==> src/rtl/grb_frame_sequencer.sv <==
// grb_frame_sequencer: fetches one 24-bit {G,R,B} word per LED over a
// req/ack handshake and serialises it MSB first as WS2812 pulse-width bits,
// then holds the line low for the latch period and pulses done.
module grb_frame_sequencer #(
  parameter int NUM_LEDS     = 10,
  parameter int CLK_PER_BIT  = 63,
  parameter int T0H          = 20,
  parameter int T1H          = 40,
  parameter int LATCH_CYCLES = 2500
) (
  input  logic        clk,
  input  logic        reset,
  input  logic        start,
  input  logic        abort,
  output logic        pix_req,
  input  logic        pix_ack,
  input  logic [23:0] pix_data,
  output logic [3:0]  led_idx,
  output logic [7:0]  bits_sent,
  output logic        dout,
  output logic        busy,
  output logic        done
);

  localparam int CW = $clog2(CLK_PER_BIT + 1);
  localparam int LW = $clog2(LATCH_CYCLES + 1);

  localparam logic [CW-1:0] CYC_LAST = CW'(CLK_PER_BIT - 1);
  localparam logic [CW-1:0] HI0      = CW'(T0H);
  localparam logic [CW-1:0] HI1      = CW'(T1H);
  localparam logic [LW-1:0] LAT_LAST = LW'(LATCH_CYCLES - 1);
  localparam logic [3:0]    LED_LAST = 4'(NUM_LEDS - 1);

  typedef enum logic [1:0] {IDLE, FETCH, SEND, LATCH} state_t;

  state_t        state;
  logic [23:0]   shreg;
  logic [4:0]    bit_cnt;
  logic [CW-1:0] cyc;
  logic [LW-1:0] lat_cnt;

  logic [CW-1:0] cyc_nxt;
  logic          hi_nxt;

  // Level of the line for the next cycle inside the current bit period.
  always_comb begin
    cyc_nxt = cyc + 1'b1;
    hi_nxt  = cyc_nxt < (shreg[23] ? HI1 : HI0);
  end

  // Frame sequencer; every output is a register so dout is glitch-free.
  always_ff @(posedge clk or negedge reset) begin
    if (!reset) begin
      state     <= IDLE;
      pix_req   <= 1'b0;
      led_idx   <= '0;
      bits_sent <= '0;
      dout      <= 1'b0;
      busy      <= 1'b0;
      done      <= 1'b0;
      shreg     <= '0;
      bit_cnt   <= '0;
      cyc       <= '0;
      lat_cnt   <= '0;
    end else begin
      done <= 1'b0;
      unique case (state)
        IDLE: begin
          if (start) begin
            state     <= FETCH;
            pix_req   <= 1'b1;
            busy      <= 1'b1;
            led_idx   <= '0;
            bits_sent <= '0;
          end
        end
        FETCH: begin
          if (abort) begin
            state   <= LATCH;
            pix_req <= 1'b0;
            dout    <= 1'b0;
            lat_cnt <= '0;
            done    <= (LAT_LAST == '0);
          end else if (pix_ack) begin
            state   <= SEND;
            pix_req <= 1'b0;
            shreg   <= pix_data;
            bit_cnt <= '0;
            cyc     <= '0;
            dout    <= 1'b1;
          end
        end
        SEND: begin
          // Abort takes priority even on a bit's last cycle, so the
          // interrupted bit is never counted.
          if (abort) begin
            state   <= LATCH;
            dout    <= 1'b0;
            lat_cnt <= '0;
            done    <= (LAT_LAST == '0);
          end else if (cyc == CYC_LAST) begin
            bits_sent <= bits_sent + 1'b1;
            cyc       <= '0;
            if (bit_cnt == 5'd23) begin
              dout <= 1'b0;
              if (led_idx == LED_LAST) begin
                state   <= LATCH;
                lat_cnt <= '0;
                done    <= (LAT_LAST == '0);
              end else begin
                state   <= FETCH;
                led_idx <= led_idx + 1'b1;
                pix_req <= 1'b1;
              end
            end else begin
              bit_cnt <= bit_cnt + 1'b1;
              shreg   <= {shreg[22:0], 1'b0};
              dout    <= 1'b1;
            end
          end else begin
            cyc  <= cyc_nxt;
            dout <= hi_nxt;
          end
        end
        LATCH: begin
          if (lat_cnt == LAT_LAST) begin
            state <= IDLE;
            busy  <= 1'b0;
          end else begin
            lat_cnt <= lat_cnt + 1'b1;
            done    <= ((lat_cnt + 1'b1) == LAT_LAST);
          end
        end
        default: state <= IDLE;
      endcase
    end
  end

endmodule

==> config.mk <==
export PLATFORM = ihp-sg13g2
export DESIGN_NAME = grb_frame_sequencer
export DESIGN_NICKNAME = d
export VERILOG_FILES = /design/src/rtl/grb_frame_sequencer.sv
export SDC_FILE = /design/constraint.sdc
export NUM_CORES = 1
export LEC_CHECK = 0
export BUFFER_PORTS_ARGS = -buffer_cell sg13g2_buf_2
export CORE_ASPECT_RATIO = 2
export CORE_UTILIZATION = 50
export CTS_BUF_LIST = sg13g2_buf_8
export DETAILED_ROUTE_END_ITERATION = 8
export HOLD_SLACK_MARGIN = 0.1
export PLACE_DENSITY = 0.72
export SLEW_MARGIN = 25
export SYNTH_ARGS = -nofsm -noshare
export SYNTH_HDL_FRONTEND = slang
export SYNTH_SLANG_ARGS = --single-unit
==> constraint.sdc <==
create_clock -name clk -period 1.6 [get_ports clk]
set_input_delay 0.24 -clock clk [delete_from_list [all_inputs] [get_ports clk]]
set_output_delay 0.24 -clock clk [all_outputs]
set_load 0.05 [all_outputs]
Word level (Yosys, flattened, before mapping)
Index checks and enable logic that the tools add are counted.
{"block": "op_classes", "add_sub_neg": 5, "magnitude_cmp": 1, "n_eq_ne": 23, "mux": 62, "n_reduce_logical": 15}
{"op": "24-bit two-way mux", "n": 5}
{"op": "12-bit two-way mux", "n": 6}
{"op": "24-bit one-hot mux with 2 select lines", "n": 1}
{"op": "12-bit one-hot mux with 3 select lines", "n": 1}
{"op": "6-bit two-way mux", "n": 5}
{"op": "5-bit two-way mux", "n": 5}
{"op": "12-bit equality test, second input constant", "n": 2}
{"op": "8-bit two-way mux", "n": 3}
{"op": "2-bit inequality test, second input constant", "n": 11}
{"op": "4-bit two-way mux", "n": 5}
{"op": "6-bit AND reduction", "n": 3}
{"op": "2-bit two-way mux", "n": 8}
{"op": "8-bit one-hot mux with 2 select lines", "n": 1}
{"op": "1-bit two-way mux", "n": 15}
{"op": "12-bit by 1-bit adder with 12-bit output, second input constant", "n": 1}
{"op": "3-bit inequality test, second input constant", "n": 4}
{"op": "6-bit one-hot mux with 2 select lines", "n": 1}
{"op": "5-bit one-hot mux with 2 select lines", "n": 1}
{"op": "8-bit by 1-bit adder with 8-bit output, second input constant", "n": 1}
{"op": "2-bit one-hot mux with 4 select lines", "n": 1}
{"op": "4-bit one-hot mux with 2 select lines", "n": 1}
{"op": "4-bit AND reduction", "n": 2}
{"op": "7-bit AND reduction", "n": 1}
{"op": "6-bit by 1-bit adder with 6-bit output, second input constant", "n": 1}
{"op": "16 further kinds", "n": 21}
{"block": "word_totals", "ff_bits": 65, "in_bits": 29, "out_inout_bits": 16, "elab_cells": 117}

Longest topological paths before layout
Gate-level depths: netlist of the first run.
{"block": "logic_depth", "ltp_word": 6, "depth_mapped": 8, "mapped_depth_nobuf": 5}

Least setup slack after synthesis of the first run
Ideal clock, no wire load.
{"block": "synth_path", "path_type": "register to register", "start": "register cyc[4]", "end": "register shreg[23]", "setup_time_ps": 118, "arrival_ps": 1216, "required_ps": 1482, "path_slack_ps": 266, "path_stages_with_launch": 8, "n_path_buf": 2, "period_less_slack_ps": 1334, "path_cell_list": "dfrbpq_1 nand4_1 or2_1 buf_4 o21ai_1 nand2_2 buf_8 mux2_1"}
{"block": "synth_between", "elab_chain_len": 3}
{"element": "from (decl)", "line": "39", "source": "logic [CW-1:0] cyc;"}
{"element": "from (signal assigned)", "line": "121", "source": "cyc <= cyc_nxt;"}
{"element": "6-bit equality test", "line": "101", "source": "end else if (cyc == CYC_LAST) begin"}
{"element": "2-bit inequality test (no line)"}
{"element": "6-bit AND reduction (no line)"}
{"element": "to (signal assigned)", "line": "87", "source": "shreg <= pix_data;"}
{"element": "to (signal assigned)", "line": "117", "source": "shreg <= {shreg[22:0], 1'b0};"}
{"element": "to (decl)", "line": "37", "source": "logic [23:0] shreg;"}
Every way passes these cells.
A chain may end at the register's enable or synchronous reset.

Final worst setup path of the first run
{"block": "layout_path", "start": "register cyc[4]", "end": "register shreg[21]"}
Same word-level chain as after synthesis.

==> results.md, run 1 <==
| Parameter | Value | Unit |
|:---|:---|:---|
| Yosys cell types | 31 | - |
| Detailed placement HPWL | 9316 | um |
| Number of placed cells counting well taps | 432 | - |
| Tap Cells | 0 | - |
| Final WL | 12050 | um |
| Post-layout instance area | 0.007419 | mm2 |
| Clock slew seen by the registers of the worst setup and hold paths | 30 | ps |
| Number of buffers created by CTS | 17 | - |
| DIE HEIGHT | 195.3 | um |
| Critical Path Max Stage Delay | 240 | ps |
| Count of clock tree sinks | 65 | - |
| Worst Tran Pin Value | 373.4 | ps |
| Maximum clock frequency | 0.6946 | GHz |
| Number of pins with negative max-slew slack in the final report | 0 | - |
| Headroom to the max-slew limit | 0.8511 | - |
| Failing checks | max-fanout violations | - |
| Total power divided by cell area | 799.6 | mW/mm2 |
| Total grt overflow | 0 | - |
| Max-fanout violation count | 1 | - |
| RSZ-0062 raised after global routing | false | - |
| Depth of the CTS H-tree | 4 | - |
| Endpoint kind of the worst setup timing path | flip-flop | - |
| Launch point of the worst path | cyc[4] | - |
| Core region area | 0.01265 | mm2 |
| CP max-delay cell | sg13g2_dfrbpq_1 | - |
| Antenna Nets Post-Route | 0 | - |
| Count of input and output buffers | 44 | - |
| Antenna violations before repair | 0 | - |
| Leakage dissipation | 363.0 | nW |
| Final critical-path share of the clock period | 0.8998 | - |
| Root Buffer | sg13g2_buf_8 | - |
| Path class of the lowest-slack min-delay path | in -> async | - |
| Synthesized area divided by synthesized cell count | 17.50 | um2 |
| Cells traversed along the worst timing path | nand4_1 > or2_1 > o21ai_1 > nand2_2 > buf_1 > mux2_1 | - |
| Setup TNS after final layout | 0 | ps |
| Time the final worst path needs with I/O delays and setup | 1440 | ps |
| Global-route wire length before repair | 19230 | um |
| Register area | 0.003184 | mm2 |
| CP delay by family, top | simple AND/OR/NAND/NOR gates | - |
| Status | complete, but fails checks | - |
| Type of the worst setup path | reg -> reg | - |
| Synthesis Warnings | 1 | - |
| Required time of the critical path | 1700 | ps |
| Ratio of routed vias to standard cells | 6.539 | - |
| Count of hold-fix buffers inserted at cts | 0 | - |
| Relative contribution of the clock network to total power | 0.216 | - |
| Endpoints failing setup | 0 | - |
| Sequential element share of the synthesized area | 0.4958 | - |
| Part of the power in registers | 0.519 | - |
| Routed len/inst | 25.98 | um |
| Vias in the first global route | 3047 | - |
| Layout Skew | 3.692 | ps |
| Number of instances in the synthesized netlist | 367 | - |
| Worst-path maximum fanout | 8 | - |
| Routability-driven placement congestion ratio | 0.4725 | - |
| Number of endpoints with negative hold slack in the final report | 0 | - |
| Iteration count of the initial detailed-routing pass | 4 | - |
| Fraction of power spent switching nets | 0.2572 | - |
| Net switching power | 0.001526 | W |
| Detailed router's first-iteration violation count | 254 | - |
| CP Data Arrival Time | 1540 | ps |
| Clock Path Buffers | 2 | - |
| Antenna Diode Count | 0 | - |
| Multi-input gate area in the final layout | 0.003026 | mm2 |
| Internal cell power | 0.004407 | W |
| Overall die width | 115.1 | um |
| Minimum setup slack after placement | 188.7 | ps |
| Total die area | 0.02249 | mm2 |
| Source-to-sink clock delay at the later pin of the worst-skew pair | 230 | ps |
| Post-route insts no fill | 464 | - |
| Via total after detailed routing | 3034 | - |
| Maxcap violations | 0 | - |
| Setup slack after layout | 160.4 | ps |
| Design Power | 0.005933 | W |
| Cell row count | 42 | - |
| Final net count | 480 | - |
| Layout cell share with drive strength beyond 1 | 0.1466 | - |
| Post CTS Setup Buffer Count | 0 | - |
| # resized after CTS | 0 | - |
| Number of buffers and inverters on the critical path | 1 | - |
| Total nets after synthesis | 396 | - |
| TritonCTS clock tree | built | - |
| Setup crit start kind | flip-flop | - |
| Pin count of the biggest net entering global routing | 17 | - |
| Launching point of the worst reg2reg path | cyc[4] | - |
| Post-synth design cell area | 0.006423 | mm2 |
| DRC violations left | 0 | - |
| Overall fraction of global-route tracks in use | 0.07770 | - |
| Peak ir drop on the vdd network | 8.492 | mV |
| Placed cell area | 0.006936 | mm2 |
| Effective utilization at floorplan | 0.5077 | - |
| Proportion of power drawn by combinational gates | 0.265 | - |
| FF+latch count, synth | 65 | - |
| Area added between synthesis and finish | 15.51 | % |
| # IOs | 45 | - |
| Number of filler instances in the final layout | 699 | - |
==> synthesized netlist by cell type <==
| cell type | count | share of area |
|---|---|---|
| sg13g2_xnor2_1 | 1 | 0.0023 |
| sg13g2_nor2b_1 | 8 | 0.011 |
| sg13g2_nor3_1 | 7 | 0.0099 |
| sg13g2_inv_1 | 11 | 0.0093 |
| sg13g2_nand3_1 | 14 | 0.020 |
| sg13g2_a21o_1 | 18 | 0.036 |
| sg13g2_a21oi_1 | 27 | 0.038 |
| sg13g2_nor2b_2 | 1 | 0.0020 |
| sg13g2_buf_8 | 2 | 0.0073 |
| sg13g2_buf_4 | 1 | 0.0023 |
| sg13g2_and3_1 | 3 | 0.0059 |
| sg13g2_nand4_1 | 9 | 0.015 |
| sg13g2_or3_1 | 1 | 0.0020 |
| sg13g2_nor4_1 | 4 | 0.0068 |
| sg13g2_nand3b_1 | 1 | 0.0020 |
| sg13g2_nand2b_1 | 8 | 0.011 |
| sg13g2_a22oi_1 | 5 | 0.0084 |
| sg13g2_buf_2 | 2 | 0.0028 |
| sg13g2_mux2_1 | 49 | 0.14 |
| sg13g2_nand2_2 | 1 | 0.0017 |
| sg13g2_a21oi_2 | 2 | 0.0045 |
| sg13g2_and4_1 | 5 | 0.011 |
| sg13g2_nor2_1 | 28 | 0.032 |
| sg13g2_buf_1 | 10 | 0.011 |
| sg13g2_dfrbpq_1 | 65 | 0.50 |
| sg13g2_xor2_1 | 1 | 0.0023 |
| sg13g2_o21ai_1 | 44 | 0.062 |
| sg13g2_nand2_1 | 26 | 0.029 |
| sg13g2_or4_1 | 1 | 0.0023 |
| sg13g2_or2_1 | 5 | 0.0071 |
| sg13g2_and2_1 | 7 | 0.0099 |
==> final timing paths <==
kind / to / slack, ps / depth (start not counted)
min in group clk: busy / 250 / 3
setup / recovery: shreg[21] / 160 / 6
max in group asynchronous: shreg[11] / 870 / 3
hold / removal: bits_sent[3] / 200 / 1
setup reg to reg: shreg[21] / 160 / 6
hold reg to reg: pix_req / 300 / 2
==> logic make-up (layout without fill, tap and decap cells) <==
logic type,Yosys count,in the layout,share of synthesized area
AND/OR/NAND/NOR,129,129,0.1794
AO/OA/AOI/OAI,96,96,0.1488
flip-flops,65,65,0.4958
multiplexers,49,49,0.1384
buffers and inverters,26,123,0.03305
XOR/XNOR,2,2,0.004520
==> worst register-to-register path: cells and delay by family (launching register included) <==
| kind | cells | stage delay (ps) |
|---|---|---|
| mux | 1 | 190 |
| simple gates | 3 | 490 |
| buf+inv | 1 | 230 |
| compound gates | 1 | 170 |
| flops | 1 | 240 |
==> state kept, by name, summed over array words and instances (netlist names) <==
signal and cells:
bit_cnt 5, dout 1, lat_cnt 12, done 1, pix_req 1, bits_sent 8, shreg 24, state 2
cyc 6, busy 1, led_idx 4
==> area by class of cell <==
cell class / count / area share
flip-flops and latches: 65 / 0.4292
repair buffers: 80 / 0.08975
clock buffers: 17 / 0.05405
clock inverters: 15 / 0.01101
multi-input cells: 276 / 0.4079
inverters: 11 / 0.008070
==> cells in the final DEF, fill, tap and decap left out, drive strengths merged, types with 14 or more instances in the layout <==
cell type and n:
buf 97, dfrbpq 65, mux2 49, a21oi 29, inv 26, a21o 18
nand2 27, nor2 28, nand3 14, o21ai 44
==> power groups by stage <==
stage          sequential (W)  clock, W  combinational [W]
2_1_floorplan         0.00309         0            0.00117
4_1_cts               0.00308   0.00131            0.00157
3_3_place_gp          0.00309         0            0.00152
5_1_grt               0.00312   0.00138            0.00173
3_5_place_dp          0.00310         0            0.00156
6_report              0.00308   0.00128            0.00157
==> metrics by stage <==
stage | hold WS (ps) | util
detailed placement | 294.5 | 0.5483
CTS | 186.8 | 0.5865
global route | 182.5 | 0.5865
finish | 197.9 | 0.5865
floorplan | 276.2 | -
global placement | 282.9 | 0.5483
==> per-layer routing <==
layer | GRT usage | routed length (um) | up-vias
Metal3 | 0.1025 | 4309 | 110
Metal1 | - | - | 1549
Metal2 | 0.2123 | 6994 | 1370
Metal5 | 0 | 40 | -
Metal4 | 0.005602 | 709 | 5
No activity file was read; power rests on OpenSTA's default activity.
==> run 2, diff against run 1 <==
==> constraint.sdc (replaced) <==
create_clock -name clk -period 1.82 [get_ports clk]
set_input_delay 0.273 -clock clk [delete_from_list [all_inputs] [get_ports clk]]
set_output_delay 0.273 -clock clk [all_outputs]
set_load 0.05 [all_outputs]
==> run 2 against run 1 <==
Against the previous run:
- the flow still finishes with violations (max-fanout violations)
- fmax down 4.9%
- clock-buffer cell count did not move
- first-iteration DRC count shrank 9.4%
- via count decreased by 1.6%
- sequential share of layout area grew 0.32 points
- combinational power shrank 15%
- total power down 13%
- register-to-register slack better by 150 ps
- critical path depth stayed put
- final cell count down 1.5%
- worst setup slack improved by 150 ps
- design area decreased by 0.73%
- critical endpoint is now shreg[13]
==> results.md, run 2 (synthesis results as in run 1) <==
| Parameter | Value | Unit | Change |
|:---|:---|:---|:---|
| Layout Skew | 4.611 | ps | was 3.692 ps |
| Endpoints failing setup | 0 | - | unchanged |
| Total power divided by cell area | 702.3 | mW/mm2 | was 799.6 mW/mm2 |
| Layout cell share with drive strength beyond 1 | 0.1444 | - | was 0.1466 |
| Highest-count cells in the layout ignoring fill and taps | sg13g2_dfrbpq_1, sg13g2_mux2_1, sg13g2_buf_2 | - | unchanged |
| Headroom to the max-slew limit | 0.8461 | - | was 0.8511 |
| Source-to-sink clock delay at the later pin of the worst-skew pair | 230 | ps | about the same |
| Start point of the worst hold path | start | - |  |
| CP max-delay cell | sg13g2_dfrbpq_1 | - | unchanged |
| Cell row count | 42 | - | unchanged |
| Terminus of the critical flop-to-flop path | shreg[13] | - | was shreg[21] |
| Peak ir drop on the vdd network | 6.753 | mV | was 8.492 mV |
| Overall fraction of global-route tracks in use | 0.07629 | - | was 0.07770 |
| CP Data Arrival Time | 1620 | ps | was 1540 ps |
| Total die area | 0.02249 | mm2 | unchanged |
| Number of endpoints with negative hold slack in the final report | 0 | - | unchanged |
| Root Buffer | sg13g2_buf_8 | - | unchanged |
| Number of buffers created by CTS | 17 | - | unchanged |
| Maxcap violations | 0 | - | unchanged |
| DIE HEIGHT | 195.3 | um | unchanged |
| Max-fanout violation count | 1 | - | unchanged |
| Time the final worst path needs with I/O delays and setup | 1513 | ps | was 1440 ps |
| Clock slew seen by the registers of the worst setup and hold paths | 30 | ps | about the same |
| Detailed router's first-iteration violation count | 230 | - | was 254 |
| # resized after CTS | 0 | - | unchanged |
| Leakage dissipation | 369.6 | nW | was 363.0 nW |
| Antenna Nets Post-Route | 0 | - | unchanged |
| Overall die width | 115.1 | um | unchanged |
| Routability-driven placement congestion ratio | 0.4815 | - | was 0.4725 |
| Metal3 routed wirelength | 4267 | um | was 4309 um |
| Area added between synthesis and finish | 14.66 | % | was 15.51% |
| Effective utilization at floorplan | 0.5077 | - | unchanged |
| Launch point of the worst path | cyc[1] | - | was cyc[4] |
| Status | complete, but fails checks | - | unchanged |
| Clock Path Buffers | 2 | - | unchanged |
| Global-route wire length before repair | 19000 | um | was 19230 um |
| Detailed placement HPWL | 9229 | um | was 9316 um |
| # IOs | 45 | - | unchanged |
| Number of pins with negative max-slew slack in the final report | 0 | - | unchanged |
| Antenna Diode Count | 0 | - | unchanged |
| Antenna violations before repair | 0 | - | unchanged |
| Iteration count of the initial detailed-routing pass | 4 | - | unchanged |
| RSZ-0062 raised after global routing | false | - | unchanged |
| Post-Route Hold Slack | 275.0 | ps | was 197.9 ps |
| Required time of the critical path | 1930 | ps | was 1700 ps |
| Routed len/inst | 25.55 | um | was 25.98 um |
| Flip-flop count of the largest register after layout | 24 | - | unchanged |
| Depth of the CTS H-tree | 4 | - | unchanged |
| Setup crit end | shreg[13] | - | was shreg[21] |
| Final WL | 11680 | um | was 12050 um |
| Total grt overflow | 0 | - | unchanged |
| Register containing the most flip-flops in the final layout | shreg | - | unchanged |
| Final critical-path share of the clock period | 0.8315 | - | was 0.8998 |
| Setup TNS after final layout | 0 | ps | unchanged |
| Tap Cells | 0 | - | unchanged |
| Core region area | 0.01265 | mm2 | unchanged |
| Failing checks | max-fanout violations | - | unchanged |
| Endpoint kind of the worst setup timing path | flip-flop | - | unchanged |
| Launching point of the worst reg2reg path | cyc[1] | - | was cyc[4] |
| Post CTS Setup Buffer Count | 0 | - | unchanged |
| Vias in the first global route | 3062 | - | was 3047 |
| Count of clock tree sinks | 65 | - | unchanged |
| Via total after detailed routing | 2984 | - | was 3034 |
| TritonCTS clock tree | built | - | unchanged |
| Ratio of routed vias to standard cells | 6.530 | - | was 6.539 |
| Maximum clock frequency | 0.6608 | GHz | was 0.6946 GHz |
| Pin count of the biggest net entering global routing | 17 | - | unchanged |
| Leading registers by flop count | shreg: 24 flops, lat_cnt: 12 flops, bits_sent: 8 flops | - | unchanged |
| DRT Metal2 WL | 6969 | um | was 6994 um |
| Count of input and output buffers | 44 | - | unchanged |
| Count of hold-fix buffers inserted at cts | 0 | - | unchanged |
| Path depth of the worst reg2reg path | 6 | - | unchanged |
| Type of the worst setup path | reg -> reg | - | unchanged |
| Cells traversed along the worst timing path | nand2b_1 > or2_1 > o21ai_1 > nand2_2 > buf_1 > mux2_1 | - | was nand4_1 > or2_1 > o21ai_1 > nand2_2 > buf_1 > mux2_1 |
| Path class of the lowest-slack min-delay path | in -> reg | - | was in -> async |
| Worst-path maximum fanout | 8 | - | unchanged |
| Metal4 Routed Length | 438 | um | was 709 um |
| Critical Path Max Stage Delay | 250 | ps | was 240 ps |
| Worst Tran Pin Value | 385.9 | ps | was 373.4 ps |
| Number of filler instances in the final layout | 692 | - | was 699 |
| Setup crit start kind | flip-flop | - | unchanged |
| DRC violations left | 0 | - | unchanged |
| Final net count | 473 | - | was 480 |
| Worst setup slack for register-to-register paths | 310 | ps | was 160 ps |
| Most common cell after layout, fill and taps aside | sg13g2_dfrbpq_1 | - | unchanged |
run 2: changes by cell type in the layout (fill, tap and decap cells not counted):
cell,before,now
sg13g2_buf_2,47,45
sg13g2_buf_1,33,28
run 2: layout make-up:
type	instances	area [um2]	share of cell area
clock inverters	15	81.65	0.01109
clock buffers	17	401.0	0.05445
inverters	11	59.88	0.008130
repair buffers	73	611.5	0.08303
multi-input cells	276	3026	0.4109
flip-flops and latches	65	3184	0.4324
run 2: worst min-delay path by stage:
stage / endpoint / slack [ps] / depth (start not counted)
2_1_floorplan: bit_cnt[4] / 280 / 2
3_3_place_gp: bits_sent[7] / 280 / 1
3_5_place_dp: bits_sent[7] / 290 / 1
4_1_cts: busy / 260 / 3
5_1_grt: busy / 270 / 3
6_report: busy / 280 / 3
run 2: where the power goes:
group | internal, W | total, W | switching, W
sequential | 0.00252 | 0.00271 | 0.000191
clock | 0.000703 | 0.00112 | 0.000418
combinational | 0.000642 | 0.00134 | 0.000697
run 2: stage by stage:
step / instance area [um2] / total power, W / setup WS [ps] / utilization / instances
detailed placement: 6882 / 0.004072 / 318.5 / 0.5440 / 425
floorplan: 6423 / 0.003741 / 485.8 / - / 367
CTS: 7365 / 0.005208 / 310.3 / 0.5822 / 457
global placement: 6882 / 0.004038 / 372.3 / 0.5440 / 425
global route: 7365 / 0.005437 / 203.2 / 0.5822 / 457
finish: 7365 / 0.005172 / 306.7 / 0.5822 / 457
run 2: worst max-delay path, delay by kind of cell, from the launching register on:
kind | cells | cell delay, ps
flip-flops | 1 | 250
AND/OR/NAND/NOR | 3 | 540
multiplexers | 1 | 180
buffers and inverters | 1 | 230
AO/OA/AOI/OAI | 1 | 210
run 2: routing by layer:
layer / vias up / track usage / part of all wire
Metal1: 1538 / - / -
Metal2: 1384 / 0.2125 / 0.60
Metal3: 62 / 0.09801 / 0.37
Metal4: 0 / 0.004602 / 0.038
Metal5: - / 0 / 0
